==> src/rtl/neuron_seq_pkg.sv <==
// -----------------------------------------------------------------------------
// neuron_seq_pkg
// Shared definitions for the neuron MAC sequencer:
//   state_t             - sequencer state encoding (3 bits, IDLE=0 .. DONE=4)
//   SEL_W               - width of the shared coefficient/sample select
//   default_acc_width() - accumulator width that holds 2*NumTaps products
//                         plus the offset without overflow
// -----------------------------------------------------------------------------
package neuron_seq_pkg;

    typedef enum logic [2:0] {
        ST_IDLE   = 3'd0,
        ST_LOAD   = 3'd1,
        ST_ACCUM  = 3'd2,
        ST_OFFSET = 3'd3,
        ST_DONE   = 3'd4
    } state_t;

    localparam int SEL_W = 4;

    function automatic int default_acc_width(input int width);
        return 2 * width + 5;
    endfunction

endpackage

==> src/rtl/neuron_sat_relu.sv <==
// -----------------------------------------------------------------------------
// neuron_sat_relu
// Combinational narrowing of the signed accumulator sum to the neuron output
// width. Values outside [-2^(OutWidth-1), 2^(OutWidth-1)-1] are clamped.
// Optional feature macro NEURON_SEQ_RELU_EN: when defined, a negative
// saturated value is replaced by 0 (ReLU activation).
// Ports:
//   din  in  InWidth   signed accumulator sum
//   dout out OutWidth  signed saturated (and optionally rectified) value
// -----------------------------------------------------------------------------
module neuron_sat_relu #(
    parameter int InWidth  = 13,
    parameter int OutWidth = 4
) (
    input  logic signed [InWidth-1:0]  din,
    output logic signed [OutWidth-1:0] dout
);

    localparam logic signed [InWidth-1:0] MAX_V = InWidth'(2 ** (OutWidth - 1) - 1);
    // Bitwise inverse of 2^k-1 is -2^k in two's complement.
    localparam logic signed [InWidth-1:0] MIN_V = ~MAX_V;

    logic signed [OutWidth-1:0] sat;

    always_comb begin
        sat = din[OutWidth-1:0];
        if (din > MAX_V) begin
            sat = MAX_V[OutWidth-1:0];
        end else if (din < MIN_V) begin
            sat = MIN_V[OutWidth-1:0];
        end
    end

`ifdef NEURON_SEQ_RELU_EN
    assign dout = sat[OutWidth-1] ? '0 : sat;
`else
    assign dout = sat;
`endif

endmodule

==> src/rtl/neuron_mac_sequencer.sv <==
// -----------------------------------------------------------------------------
// neuron_mac_sequencer
// Control and accumulate engine for one neuron. A Start in IDLE loads the
// coefficient bank (one EnableRegisterIn cycle), steps the shared select
// through NumTaps taps accumulating CoeffX*DataX + CoeffY*DataY, adds Offset,
// saturates into Result and pulses Done.
// Optional feature macro NEURON_SEQ_RELU_EN (see neuron_sat_relu).
// Ports:
//   CLK, reset_n        clock (rising edge), async active-low reset
//   Start               evaluation request, sampled only in IDLE
//   Busy                high in every state except IDLE
//   Done                one-cycle pulse in DONE; Result valid from same edge
//   EnableRegisterIn    coefficient bank load strobe (LOAD state)
//   SELCoeffX/Y         shared tap select (idx in ACCUM, 0 otherwise)
//   CoeffX/Y, DataX/Y   signed selected coefficients / samples
//   Offset              signed bank offset
//   Result              signed saturated output, registered, held
//   DbgState            current sequencer state
// Handshake: Start is a level request; it is taken on any edge where the
// sequencer is in IDLE and ignored (not queued) otherwise. Done is a single
// cycle qualifier for Result with no back-pressure.
// -----------------------------------------------------------------------------
module neuron_mac_sequencer
    import neuron_seq_pkg::*;
#(
    parameter int Width    = 4,
    parameter int NumTaps  = 10,
    parameter int AccWidth = default_acc_width(Width)
) (
    input  logic                    CLK,
    input  logic                    reset_n,
    input  logic                    Start,
    output logic                    Busy,
    output logic                    Done,
    output logic                    EnableRegisterIn,
    output logic [SEL_W-1:0]        SELCoeffX,
    output logic [SEL_W-1:0]        SELCoeffY,
    input  logic signed [Width-1:0] CoeffX,
    input  logic signed [Width-1:0] CoeffY,
    input  logic signed [Width-1:0] DataX,
    input  logic signed [Width-1:0] DataY,
    input  logic signed [Width-1:0] Offset,
    output logic signed [Width-1:0] Result,
    output logic [2:0]              DbgState
);

    localparam logic [SEL_W-1:0] LAST_IDX = SEL_W'(NumTaps - 1);

    state_t                      state_q, state_d;
    logic [SEL_W-1:0]            idx_q, idx_d;
    logic signed [AccWidth-1:0]  acc_q, acc_d;
    logic signed [Width-1:0]     result_q, result_d;

    logic signed [2*Width-1:0]   prod_x, prod_y;
    logic signed [AccWidth-1:0]  sum_off;
    logic signed [Width-1:0]     sat_out;

    assign prod_x  = CoeffX * DataX;
    assign prod_y  = CoeffY * DataY;
    assign sum_off = acc_q + AccWidth'(Offset);

    neuron_sat_relu #(
        .InWidth (AccWidth),
        .OutWidth(Width)
    ) u_sat (
        .din (sum_off),
        .dout(sat_out)
    );

    always_ff @(posedge CLK or negedge reset_n) begin
        if (!reset_n) begin
            state_q  <= ST_IDLE;
            idx_q    <= '0;
            acc_q    <= '0;
            result_q <= '0;
        end else begin
            state_q  <= state_d;
            idx_q    <= idx_d;
            acc_q    <= acc_d;
            result_q <= result_d;
        end
    end

    always_comb begin
        state_d          = state_q;
        idx_d            = idx_q;
        acc_d            = acc_q;
        result_d         = result_q;
        Busy             = (state_q != ST_IDLE);
        Done             = (state_q == ST_DONE);
        EnableRegisterIn = (state_q == ST_LOAD);
        SELCoeffX        = (state_q == ST_ACCUM) ? idx_q : '0;

        case (state_q)
            ST_IDLE: begin
                if (Start) state_d = ST_LOAD;
            end
            ST_LOAD: begin
                acc_d   = '0;
                idx_d   = '0;
                state_d = ST_ACCUM;
            end
            ST_ACCUM: begin
                // Products are sign-extended before the add so the
                // accumulator never wraps.
                acc_d = acc_q + AccWidth'(prod_x) + AccWidth'(prod_y);
                if (idx_q == LAST_IDX) begin
                    state_d = ST_OFFSET;
                end else begin
                    idx_d = idx_q + SEL_W'(1);
                end
            end
            ST_OFFSET: begin
                result_d = sat_out;
                state_d  = ST_DONE;
            end
            ST_DONE: begin
                state_d = ST_IDLE;
            end
            default: begin
                state_d = ST_IDLE;
            end
        endcase
    end

    assign SELCoeffY = SELCoeffX;
    assign Result    = result_q;
    assign DbgState  = state_q;

endmodule

==> config.mk <==
export PLATFORM = asap7
export DESIGN_NAME = neuron_mac_sequencer
export DESIGN_NICKNAME = d
export VERILOG_FILES = /design/src/rtl/neuron_seq_pkg.sv /design/src/rtl/neuron_sat_relu.sv /design/src/rtl/neuron_mac_sequencer.sv
export SDC_FILE = /design/constraint.sdc
export NUM_CORES = 1
export LEC_CHECK = 0
export ABC_CLOCK_PERIOD_IN_PS = 930
export BUFFER_PORTS_ARGS = -buffer_cell BUFx2_ASAP7_75t_R
export CORE_UTILIZATION = 45
export CORNER = TC
export CTS_CLUSTER_DIAMETER = 40
export DETAILED_ROUTE_END_ITERATION = 6
export GPL_ROUTABILITY_DRIVEN = 0
export PLACE_DENSITY_LB_ADDON = 0.25
export RECOVER_POWER = 100
export SLEW_MARGIN = 20
export SYNTH_ARGS = -nofsm -noshare
export SYNTH_HDL_FRONTEND = slang
export SYNTH_HIERARCHICAL = 1
export SYNTH_MINIMUM_KEEP_SIZE = 0
export SYNTH_SLANG_ARGS = --single-unit
==> constraint.sdc <==
# times in ps, capacitances in fF
create_clock -name CLK -period 930 [get_ports CLK]
set_input_delay 139.5 -clock CLK [delete_from_list [all_inputs] [get_ports CLK]]
set_output_delay 139.5 -clock CLK [all_outputs]
set_load 1 [all_outputs]
Word level (Yosys, flattened, before mapping)

Index checks and enable logic that the tools add are counted.

Reduce and logical (&&, ||, !) cells: 5
Equality and inequality tests: 8
Multipliers: 2
Magnitude comparators: 2
Muxes and demuxes: 9
Add/sub/neg operators: 4

Operator list:

| operator              | count |
|---|---|
| $add A13 B8 Y13       | 2 |
| $pmux W13 S2          | 1 |
| $mul A4 B4 Y8         | 2 |
| $mux W4               | 4 |
| $add A13 B4 Y13       | 1 |
| $gt A13 B4 Y1 const B | 1 |
| $lt A13 B4 Y1 const B | 1 |
| $pmux W3 S4           | 1 |
| $pmux W4 S2           | 1 |
| $eq A3 B2 Y1 const B  | 2 |
| $mux W3               | 2 |
| $add A4 B1 Y4 const B | 1 |
| $eq A4 B4 Y1 const B  | 1 |
| $ne A2 B2 Y1 const B  | 2 |
| $reduce_and A2 Y1     | 2 |
| $eq A3 B1 Y1 const B  | 1 |
| $eq A3 B3 Y1 const B  | 1 |
| $logic_not A3 Y1      | 1 |
| $reduce_bool A3 Y1    | 1 |
| $ne A2 B1 Y1 const B  | 1 |
| $reduce_bool A2 Y1    | 1 |

Bits in registers: 24
Output and inout bits: 18
Logic and storage cells: 34
Input bits: 23

Longest topological paths before layout

Gate-level depths: netlist of run 1.

Word-level depth: 4
Depth in mapped cells: 22
Gate-level depth less buffers: 21

Modules after synthesis

The synthesis of run 1 kept the hierarchy.

By module, submodules not included:

| module               | sequential area each (um2) | instances | area each (um2) | cells each |
|---|---|---|---|---|
| neuron_mac_sequencer | 9.098                      | 1         | 57.868          | 477 |
| neuron_sat_relu      | 0.000                      | 1         | 1.575           | 15 |

Least setup slack after synthesis of run 1

Ideal clock, no wire load.

Path kind: input port to flip-flop
Start point: input CoeffX[3]
End point: register acc_q[10]
Buffers on the path: 1
Data arrival time: 840.0 ps
Required time: 903.8 ps
Setup slack: 63.8 ps
Cell stages on the path: 19
Cells stage by stage: BUFx3 NAND2x2 FAx1 FAx1 INVx1 FAx1 INVx1 FAx1 FAx1 AND2x4 AO22x2 NAND2x1 OR5x2 AOI211x1 OR5x1 OA211x2 NAND2x1 XNOR2x2 OAI22x1

Longest elaborated chain between the ends: 4

RTL lines:

| what                          | line                        | source |
|---|---|---|
| from (decl)                   | neuron_mac_sequencer.sv:38  | `input logic signed [Width-1:0] CoeffX,` |
| $mul A4 B4 Y8                 | neuron_mac_sequencer.sv:58  | `assign prod_x = CoeffX * DataX;` |
| $add A13 B8 Y13 (2 in series) | neuron_mac_sequencer.sv:106 | `acc_d = acc_q + AccWidth'(prod_x) + AccWidth'(prod_y);` |
| $pmux W13 S2                  | neuron_mac_sequencer.sv:94  | `case (state_q)` |
| to (signal assigned)          | neuron_mac_sequencer.sv:74  | `acc_q <= '0;` |
| to (signal assigned)          | neuron_mac_sequencer.sv:79  | `acc_q <= acc_d;` |
| to (decl)                     | neuron_mac_sequencer.sv:51  | `logic signed [AccWidth-1:0] acc_q, acc_d;` |

Every way passes these cells.
A chain may end at the register's enable or synchronous reset.

Worst setup path in the final report of run 1

Start point: input CoeffY[0]
End point: register acc_q[12]

Longest elaborated chain between the ends: 3

RTL lines:

| what            | line                        | source |
|---|---|---|
| from (decl)     | neuron_mac_sequencer.sv:39  | `input logic signed [Width-1:0] CoeffY,` |
| $mul A4 B4 Y8   | neuron_mac_sequencer.sv:59  | `assign prod_y = CoeffY * DataY;` |
| $add A13 B8 Y13 | neuron_mac_sequencer.sv:106 |  |
| $pmux W13 S2    | neuron_mac_sequencer.sv:94  |  |

Every way passes these cells.

==> metrics.cfg, run 1 <==
[outcome]
status = completed

[floorplan]
ios = 41
die_y_um = 13.5
num_rows = 42
start_util_pct = 45.8
core_area_um2 = 130
dieArea_um2 = 182
die_w_um = 13.5

[global_routing]
gr-total-overflow = 0
first_global_vias = 4017
grt_pass1_wl_mm = 1.82
grt_max_degree = 25
grt_use_total_pct = 7.50

[finish]
syn_to_final_growth_pct = 9.27
final_core_util_pct = 50.0
final_nets = 604
regArea_um2 = 9.10
layout-drive-gt1-share_pct = 37.6
fillers = 689
multiInputGateArea_um2 = 44.5
antenna_cells = 0

[yosys]
netlist_area_um2 = 59.4
synth_top_area_share_pct = 15.3
synth_cell_types = 44
ys_ff_latch = 24
synth_top_area_cell = DFFASRHQNx1
synth_warnings = 33
seq_area_frac_synth_pct = 15.3
synth.avg_cell_area_um2 = 0.121
synth_cells = 492
synthTopCellsByArea = DFFASRHQNx1 15%, XNOR2x2 15%, FAx1 13%, INVx1 6.0%, XOR2x2 4.3%

[sta]
tightest_slew_ps = 152
hold_viol_final = 0
fmaxAchievable_mhz = 1140
finalSetupTns_ps = 0
rsz0062_at_grt = no
fin_skew_ps = 3.20
finalMaxSlewViolations = 0
setup_viol = 0
relSlewSlack_pct = 52.5
finalCriticalPeriod_ps = 878
finalCritPeriodShare_pct = 94.4

[cts]
clk_pin_slew_ps = 26
clock_path_buffers = 2
post-cts-setup-buffers = 0
cts_tree = done
cts.sinks = 24
root_buffer = BUFx4
cts-hold-fix-buffers = 0
cts_max_level = 1
clock_latency_ps = 55
cts_resized = 0
cts_buffers = 3

[setup_path]
worstReg2RegEnd = acc_q[12]
crit_start = CoeffY[0]
cp-start-kind = primary input
rr_worst_depth = 17
path_class = in -> reg
cp-end-kind = register
crit_fanout = 7
regToRegSetupSlack_ps = 133
r2r_start = acc_q[2]
cp.arrival_ps = 916
endpoint = acc_q[12]
crit_required_ps = 968

[detailed_routing]
post-route-drc-count = 0
route.vias.total = 4189
drt-initial-drc-count = 92
drtPass1Iterations = 6
wirelength_mm = 1.07
ant_nets = 0
wl_per_cell_um = 1.71
vias_per_cell = 6.69

[worst_hold_path]
hp-class = reg -> reg

[flow_run]
max_cap_violations = 0

[place]
io_buffers = 40
dp_hpwl_um = 932

[final cells by class]
class | instances | share of cell area, %
multi-input cells | 356 | 68.5
flip-flops and latches | 24 | 14.0
repair buffers | 51 | 5.93
inverters | 83 | 5.61
well taps | 84 | 3.77
tie cells | 24 | 1.62
clock buffers | 3 | 0.471
clock inverters | 1 | 0.112
[synthesized netlist by cell type (all sizes together)]
| master | number |
|---|---|
| INV | 83 |
| XNOR2 | 54 |
| FA | 38 |
| AND2 | 28 |
| BUF | 28 |
| NAND2 | 28 |
| AO21 | 26 |
| AND3 | 24 |
| DFFASRHQN | 24 |
| NOR2 | 22 |
| OR4 | 16 |
| XOR2 | 16 |
| OR3 | 12 |
| OA21 | 11 |
| OR2 | 11 |
| AO22 | 7 |
| AO32 | 7 |
| OA211 | 7 |
| OAI22 | 7 |
| AND4 | 6 |
| MAJ | 6 |
| OAI21 | 6 |
| AO221 | 5 |
| AOI21 | 5 |
| OA22 | 3 |
| AOI211 | 2 |
| OR5 | 2 |
| AO31 | 1 |
| AO33 | 1 |
| AOI221 | 1 |
| NAND3 | 1 |
| NOR3 | 1 |
| OA31 | 1 |
| OA33 | 1 |
| TIEHI | 1 |
[flip-flops by register name, summed over array words and instances (netlist names)]
name / flops
acc_q: 13
Result: 4
idx_q: 4
DbgState: 3
[worst min-delay path by stage]
stage,endpoint,from,cells past startpoint,slack (ps)
after global routing,Result[3],Result[3],2,78
after global placement,acc_q[1],acc_q[1],1,77
final,Result[2],Result[2],2,76
after CTS,acc_q[1],acc_q[1],1,76
after detailed placement,acc_q[1],acc_q[1],1,77
after floorplan,acc_q[1],acc_q[1],1,70
[per-stage QoR]
stage               setup slack, ps  instances  hold WS [ps]  area, um^2
detailed placement             12.6        622          77.0        64.6
global route                   14.5        626          78.0        65.0
CTS                            69.4        626          76.4        65.0
global placement               30.6        622          76.9        64.6
finish                         52.0        626          76.3        65.0
floorplan                      63.8        515          70.2        60.4
[critical path, cell delays in order]
cell      delay (ps)
BUFx2             21
INVx1             18
NAND2x1           14
FAx1              59
FAx1              51
INVx1             22
FAx1              42
INVx1             19
FAx1              76
FAx1             113
BUFx2             37
AO22x1            42
NAND2x1           20
OR5x2             37
AOI211x1          33
OR5x1             52
OA211x2           44
AO221x1           36
AOI211x1          17
OR3x1             20
[cells in the final DEF (no fill, tap or decap), drive strengths merged]
cell type and count:
DFFASRHQN 24, FA 38, OA22 3, NOR3 1, OA33 1, AND3 24
BUF 54, XNOR2 54, NAND2 28, OA31 1, NOR2 22, AOI211 2
AO31 1, INV 84, OA211 7, AO32 7, OR2 11, OA21 11
AO22 7, OAI22 7, AO33 1, OR5 2, TIEHI 24, AOI21 5
AO221 5, AND2 28, MAJ 6, AOI221 1, AO21 26, OR3 12
AND4 6, OR4 16, NAND3 1, OAI21 6, XOR2 16
[kinds of logic after synthesis]
family / after synthesis / share of synthesized area, %
simple gates: 151 / 23.4
buf+inv: 111 / 9.76
compound gates: 91 / 18.2
xor+xnor: 70 / 18.9
fa+ha+maj: 44 / 14.4
flops: 24 / 15.3
other cells: 1 / 0.0736
[layer usage]
metal  routed length [um]  up-vias  GRT usage, %  part of all wire [%]
M7                      0        -             0                     0
M4                     67       22         0.729                   6.3
M5                     22        0          1.92                   2.1
M1                      -     1610             -                     -
M2                    427     2373          17.8                    40
M6                      0        0             0                     0
M3                    555      184          15.9                    52
Power of run 1 is not shown: default switching activity piles up to over one toggle a cycle in this logic, so the estimate is an artifact.
==> run 2, diff against run 1 <==
Settings changed: ABC_CLOCK_PERIOD_IN_PS 930 to 940.
Clock period 930 ps to 940 ps, I/O delays scaled along.
==> metrics.cfg, run 2 (synthesis gave the netlist of run 1 again) <==
[sta]
fin_skew_ps = 3.02
timing.final.ws_setup_ps = 65.9
setup_viol = 0
relSlewSlack_pct = 53.4
hold_viol_final = 0
finalCriticalPeriod_ps = 874
finalMaxSlewViolations = 0
finalCritPeriodShare_pct = 93.0
tightest_slew_ps = 149
rsz0062_at_grt = no
fmaxAchievable_mhz = 1140
finalSetupTns_ps = 0

[cts]
clock_path_buffers = 2
cts_resized = 0
cts_buffers = 3
cts.sinks = 24
post-cts-setup-buffers = 0
clk_pin_slew_ps = 27
clock_latency_ps = 54
cts_tree = done
cts_max_level = 1
root_buffer = BUFx4
cts-hold-fix-buffers = 0

[finish]
layout_common_cells = 82 x INVx1, 54 x XNOR2x2, 41 x BUFx2
syn_to_final_growth_pct = 8.56
largest_reg_flops = 13
regMostFlops = acc_q
final_nets = 599
final_common_cell = INVx1
multiInputGateArea_um2 = 44.5
fillers = 713
layout-drive-gt1-share_pct = 37.1
fin_area_um2 = 64.5
antenna_cells = 0
regArea_um2 = 9.10

[floorplan]
start_util_pct = 45.8
die_y_um = 13.5
ios = 41
core_area_um2 = 130
die_w_um = 13.5
num_rows = 42
dieArea_um2 = 182

[setup_path]
cp.arrival_ps = 913
crit_fanout = 7
r2r_start = acc_q[2]
cp-end-kind = register
worstReg2RegEnd = acc_q[12]
crit_chain = BUFx2 > INVx1 > NAND2x1 > FAx1 > FAx1 > INVx1 > FAx1 > INVx1 > FAx1 > FAx1 > BUFx2 > AO22x1 > NAND2x1 > OR5x2 > AOI211x1 > OR5x1 > OA211x2 > AO221x1 > AOI211x1 > OR3x1
crit_top_cell = FAx1
cp-start-kind = primary input
rr_worst_depth = 17
regToRegSetupSlack_ps = 150
cp_slowest_cell = FAx1
crit_required_ps = 979
path_class = in -> reg
critical-path-max-stage-delay_ps = 112

[place]
dp_slack_ps = 19.7
io_buffers = 40
dpl_cell_area_um2 = 64.2
dp_hpwl_um = 900

[worst_hold_path]
min_path_cells = 2
hp-class = reg -> reg
hold_end = Result[3]
hold_start = Result[3]

[detailed_routing]
drtPass1Iterations = 5
vias_per_cell = 6.73
drt-initial-drc-count = 108
ant_nets = 0
wirelength_mm = 1.05
wl_per_cell_um = 1.68
post-route-drc-count = 0
route.vias.total = 4177

[outcome]
status = completed

[global_routing]
gr-total-overflow = 0
first_global_vias = 3924
grt_max_degree = 25
grt_pass1_wl_mm = 1.77
grt_use_total_pct = 7.28

[flow_run]
max_cap_violations = 0

==> run 2: how the worst max path moves through the flow <==
stage	end	cells after the start	slack, ps	startpoint
finish	acc_q[12]	20	66	CoeffY[0]
global route	acc_q[12]	20	22	CoeffY[0]
CTS	acc_q[12]	20	78	CoeffY[0]
detailed placement	acc_q[12]	20	20	CoeffY[0]
global placement	acc_q[12]	20	39	CoeffY[0]
floorplan	acc_q[10]	19	72	CoeffX[3]
==> run 2: through the flow <==
stage	hold slack, ps	std cells	utilization (%)
2_1_floorplan	70.2	515	-
3_3_place_gp	76.7	617	49.4
3_5_place_dp	76.8	617	49.4
4_1_cts	76.4	621	49.7
5_1_grt	79.1	621	49.7
6_report	76.0	621	49.7
==> run 2: area by class of cell <==
class | instances | share of cell area (%)
multi-input cells | 356 | 68.9
tie cells | 24 | 1.63
repair buffers | 46 | 5.31
flip-flops and latches | 24 | 14.1
well taps | 84 | 3.80
clock inverters | 1 | 0.113
inverters | 83 | 5.65
clock buffers | 3 | 0.474
==> run 2: per-layer routing <==
metal	up-vias	part of all wire [%]	wire (um)	track usage (%)
M7	-	0	0	0
M6	0	0	0	0
M5	0	2.5	26	1.50
M4	26	6.2	65	0.927
M3	165	51	535	15.6
M2	2387	40	418	17.1
M1	1599	-	-	-
==> run 2: critical path, delay by kind of cell <==
family          cells  cell delay (ps)
fa+ha+maj           5              342
compound gates      5              168
buf+inv             5              114
simple gates        5              144
Power of run 2 is left out for the same reason.
==> run 3, diff against run 2 <==
Settings changed: BUFFER_PORTS_ARGS -buffer_cell BUFx2_ASAP7_75t_R to -buffer_cell BUFx4_ASAP7_75t_R, CORE_MARGIN set to 1.
==> metrics.cfg, run 3 (synthesis gave the netlist of run 1 again) <==
[outcome]
status = completed

[setup_path]
crit_top_cell = FAx1
cp.arrival_ps = 925
cp-start-kind = primary input
crit_chain = BUFx4 > INVx2 > NOR2x1 > FAx1 > INVx1 > FAx1 > INVx1 > FAx1 > INVx1 > FAx1 > FAx1 > BUFx2 > AO22x1 > NAND2x1 > OR5x2 > AOI211x1 > OR5x1 > OA211x2 > AO221x1 > AOI211x1 > OR3x1
cp-end-kind = register
r2r_start = acc_q[2]
critical-path-max-stage-delay_ps = 114
crit_start = DataX[3]
crit_required_ps = 979
cp_slowest_cell = FAx1
crit_fanout = 7
path_class = in -> reg

[place]
dp_hpwl_um = 891
io_buffers = 40

[sta]
setup_viol = 0
relSlewSlack_pct = 53.0
finalCriticalPeriod_ps = 887
fmaxAchievable_mhz = 1130
rsz0062_at_grt = no
fin_skew_ps = 2.93
hold_ws_ps = 76.4
tightest_slew_ps = 150
finalMaxSlewViolations = 0
finalSetupTns_ps = 0
hold_viol_final = 0
finalCritPeriodShare_pct = 94.3

[finish]
syn_to_final_growth_pct = 10.2
layout-drive-gt1-share_pct = 36.8
antenna_cells = 0
layout_common_cells = 82 x INVx1, 54 x XNOR2x2, 42 x BUFx4
final_common_cell = INVx1
final_nets = 597
largest_reg_flops = 13
regMostFlops = acc_q

[global_routing]
grt_use_total_pct = 7.21
first_global_vias = 3878
grt_pass1_wl_mm = 1.76
grt_max_degree = 25
gr-total-overflow = 0

[detailed_routing]
ant_nets = 0
drtPass1Iterations = 3
route.vias.total = 4143
wl_m4_um = 62
drt-initial-drc-count = 84
wl_per_cell_um = 1.66
vias_per_cell = 6.69
post-route-drc-count = 0
wirelength_mm = 1.03
dr_wl_m3_um = 516
wl_m2_um = 421

[worst_hold_path]
hold_start = Result[2]
hp-class = reg -> reg

[cts]
root_buffer = BUFx4
clock_latency_ps = 54
cts-hold-fix-buffers = 0
cts_resized = 0
cts.sinks = 24
post-cts-setup-buffers = 0
cts_max_level = 1
cts_buffers = 3
clk_pin_slew_ps = 26
clock_path_buffers = 2
cts_tree = done

[floorplan]
die_w_um = 13.5
ios = 41
num_rows = 42
die_y_um = 13.5
core_area_um2 = 130
dieArea_um2 = 182
start_util_pct = 45.8

[flow_run]
max_cap_violations = 0

## run 3: cell count changes in the layout (fill, tap and decap cells not counted), sizes merged
cell	change
BUF	-2
## run 3: cell type report
class / instances / area (um^2)
fill: 723 / 64.3
sequential: 24 / 9.10
tie: 24 / 1.05
timing repair buffer: 44 / 4.39
tap: 84 / 2.45
clock buffer: 3 / 0.306
multi-input combinational: 356 / 44.5
inverter: 83 / 3.65
clock inverter: 1 / 0.0729
## run 3: metal layers
metal | vias up | global-route usage, % | part of all wire, %
M4 | 25 | 0.817 | 6.0
M2 | 2341 | 17.4 | 41
M1 | 1595 | - | -
M6 | 0 | 0 | 0
M5 | 0 | 1.73 | 2.4
M7 | - | 0 | 0
M3 | 182 | 15.0 | 50
## run 3: stage by stage
| stage | utilization [%] | std cells | cell area [um^2] | worst slack [ps] |
|---|---|---|---|---|
| 2_1_floorplan | - | 515 | 60.4 | 72.3 |
| 3_3_place_gp | 50.2 | 615 | 65.2 | 35.9 |
| 3_5_place_dp | 50.2 | 615 | 65.2 | 13.3 |
| 4_1_cts | 50.5 | 619 | 65.6 | 70.7 |
| 5_1_grt | 50.4 | 619 | 65.5 | 20.9 |
| 6_report | 50.4 | 619 | 65.5 | 53.3 |
## run 3: final timing paths
check / endpoint / slack [ps] / cells past startpoint
min in group asynchronous: acc_q[2] / 98 / 1
max in group asynchronous: DbgState[1] / 817 / 1
worst max register to register: acc_q[12] / 142 / 17
worst min register to register: Result[2] / 76 / 2
worst max-delay path: acc_q[12] / 53 / 21
worst min-delay path: Result[2] / 76 / 2
## run 3: critical path: cells and delay by family
family,cells,cell delay (ps)
fa+ha+maj,5,322
compound gates,5,170
simple gates,5,152
buf+inv,6,137
Power of run 3 is left out for the same reason.
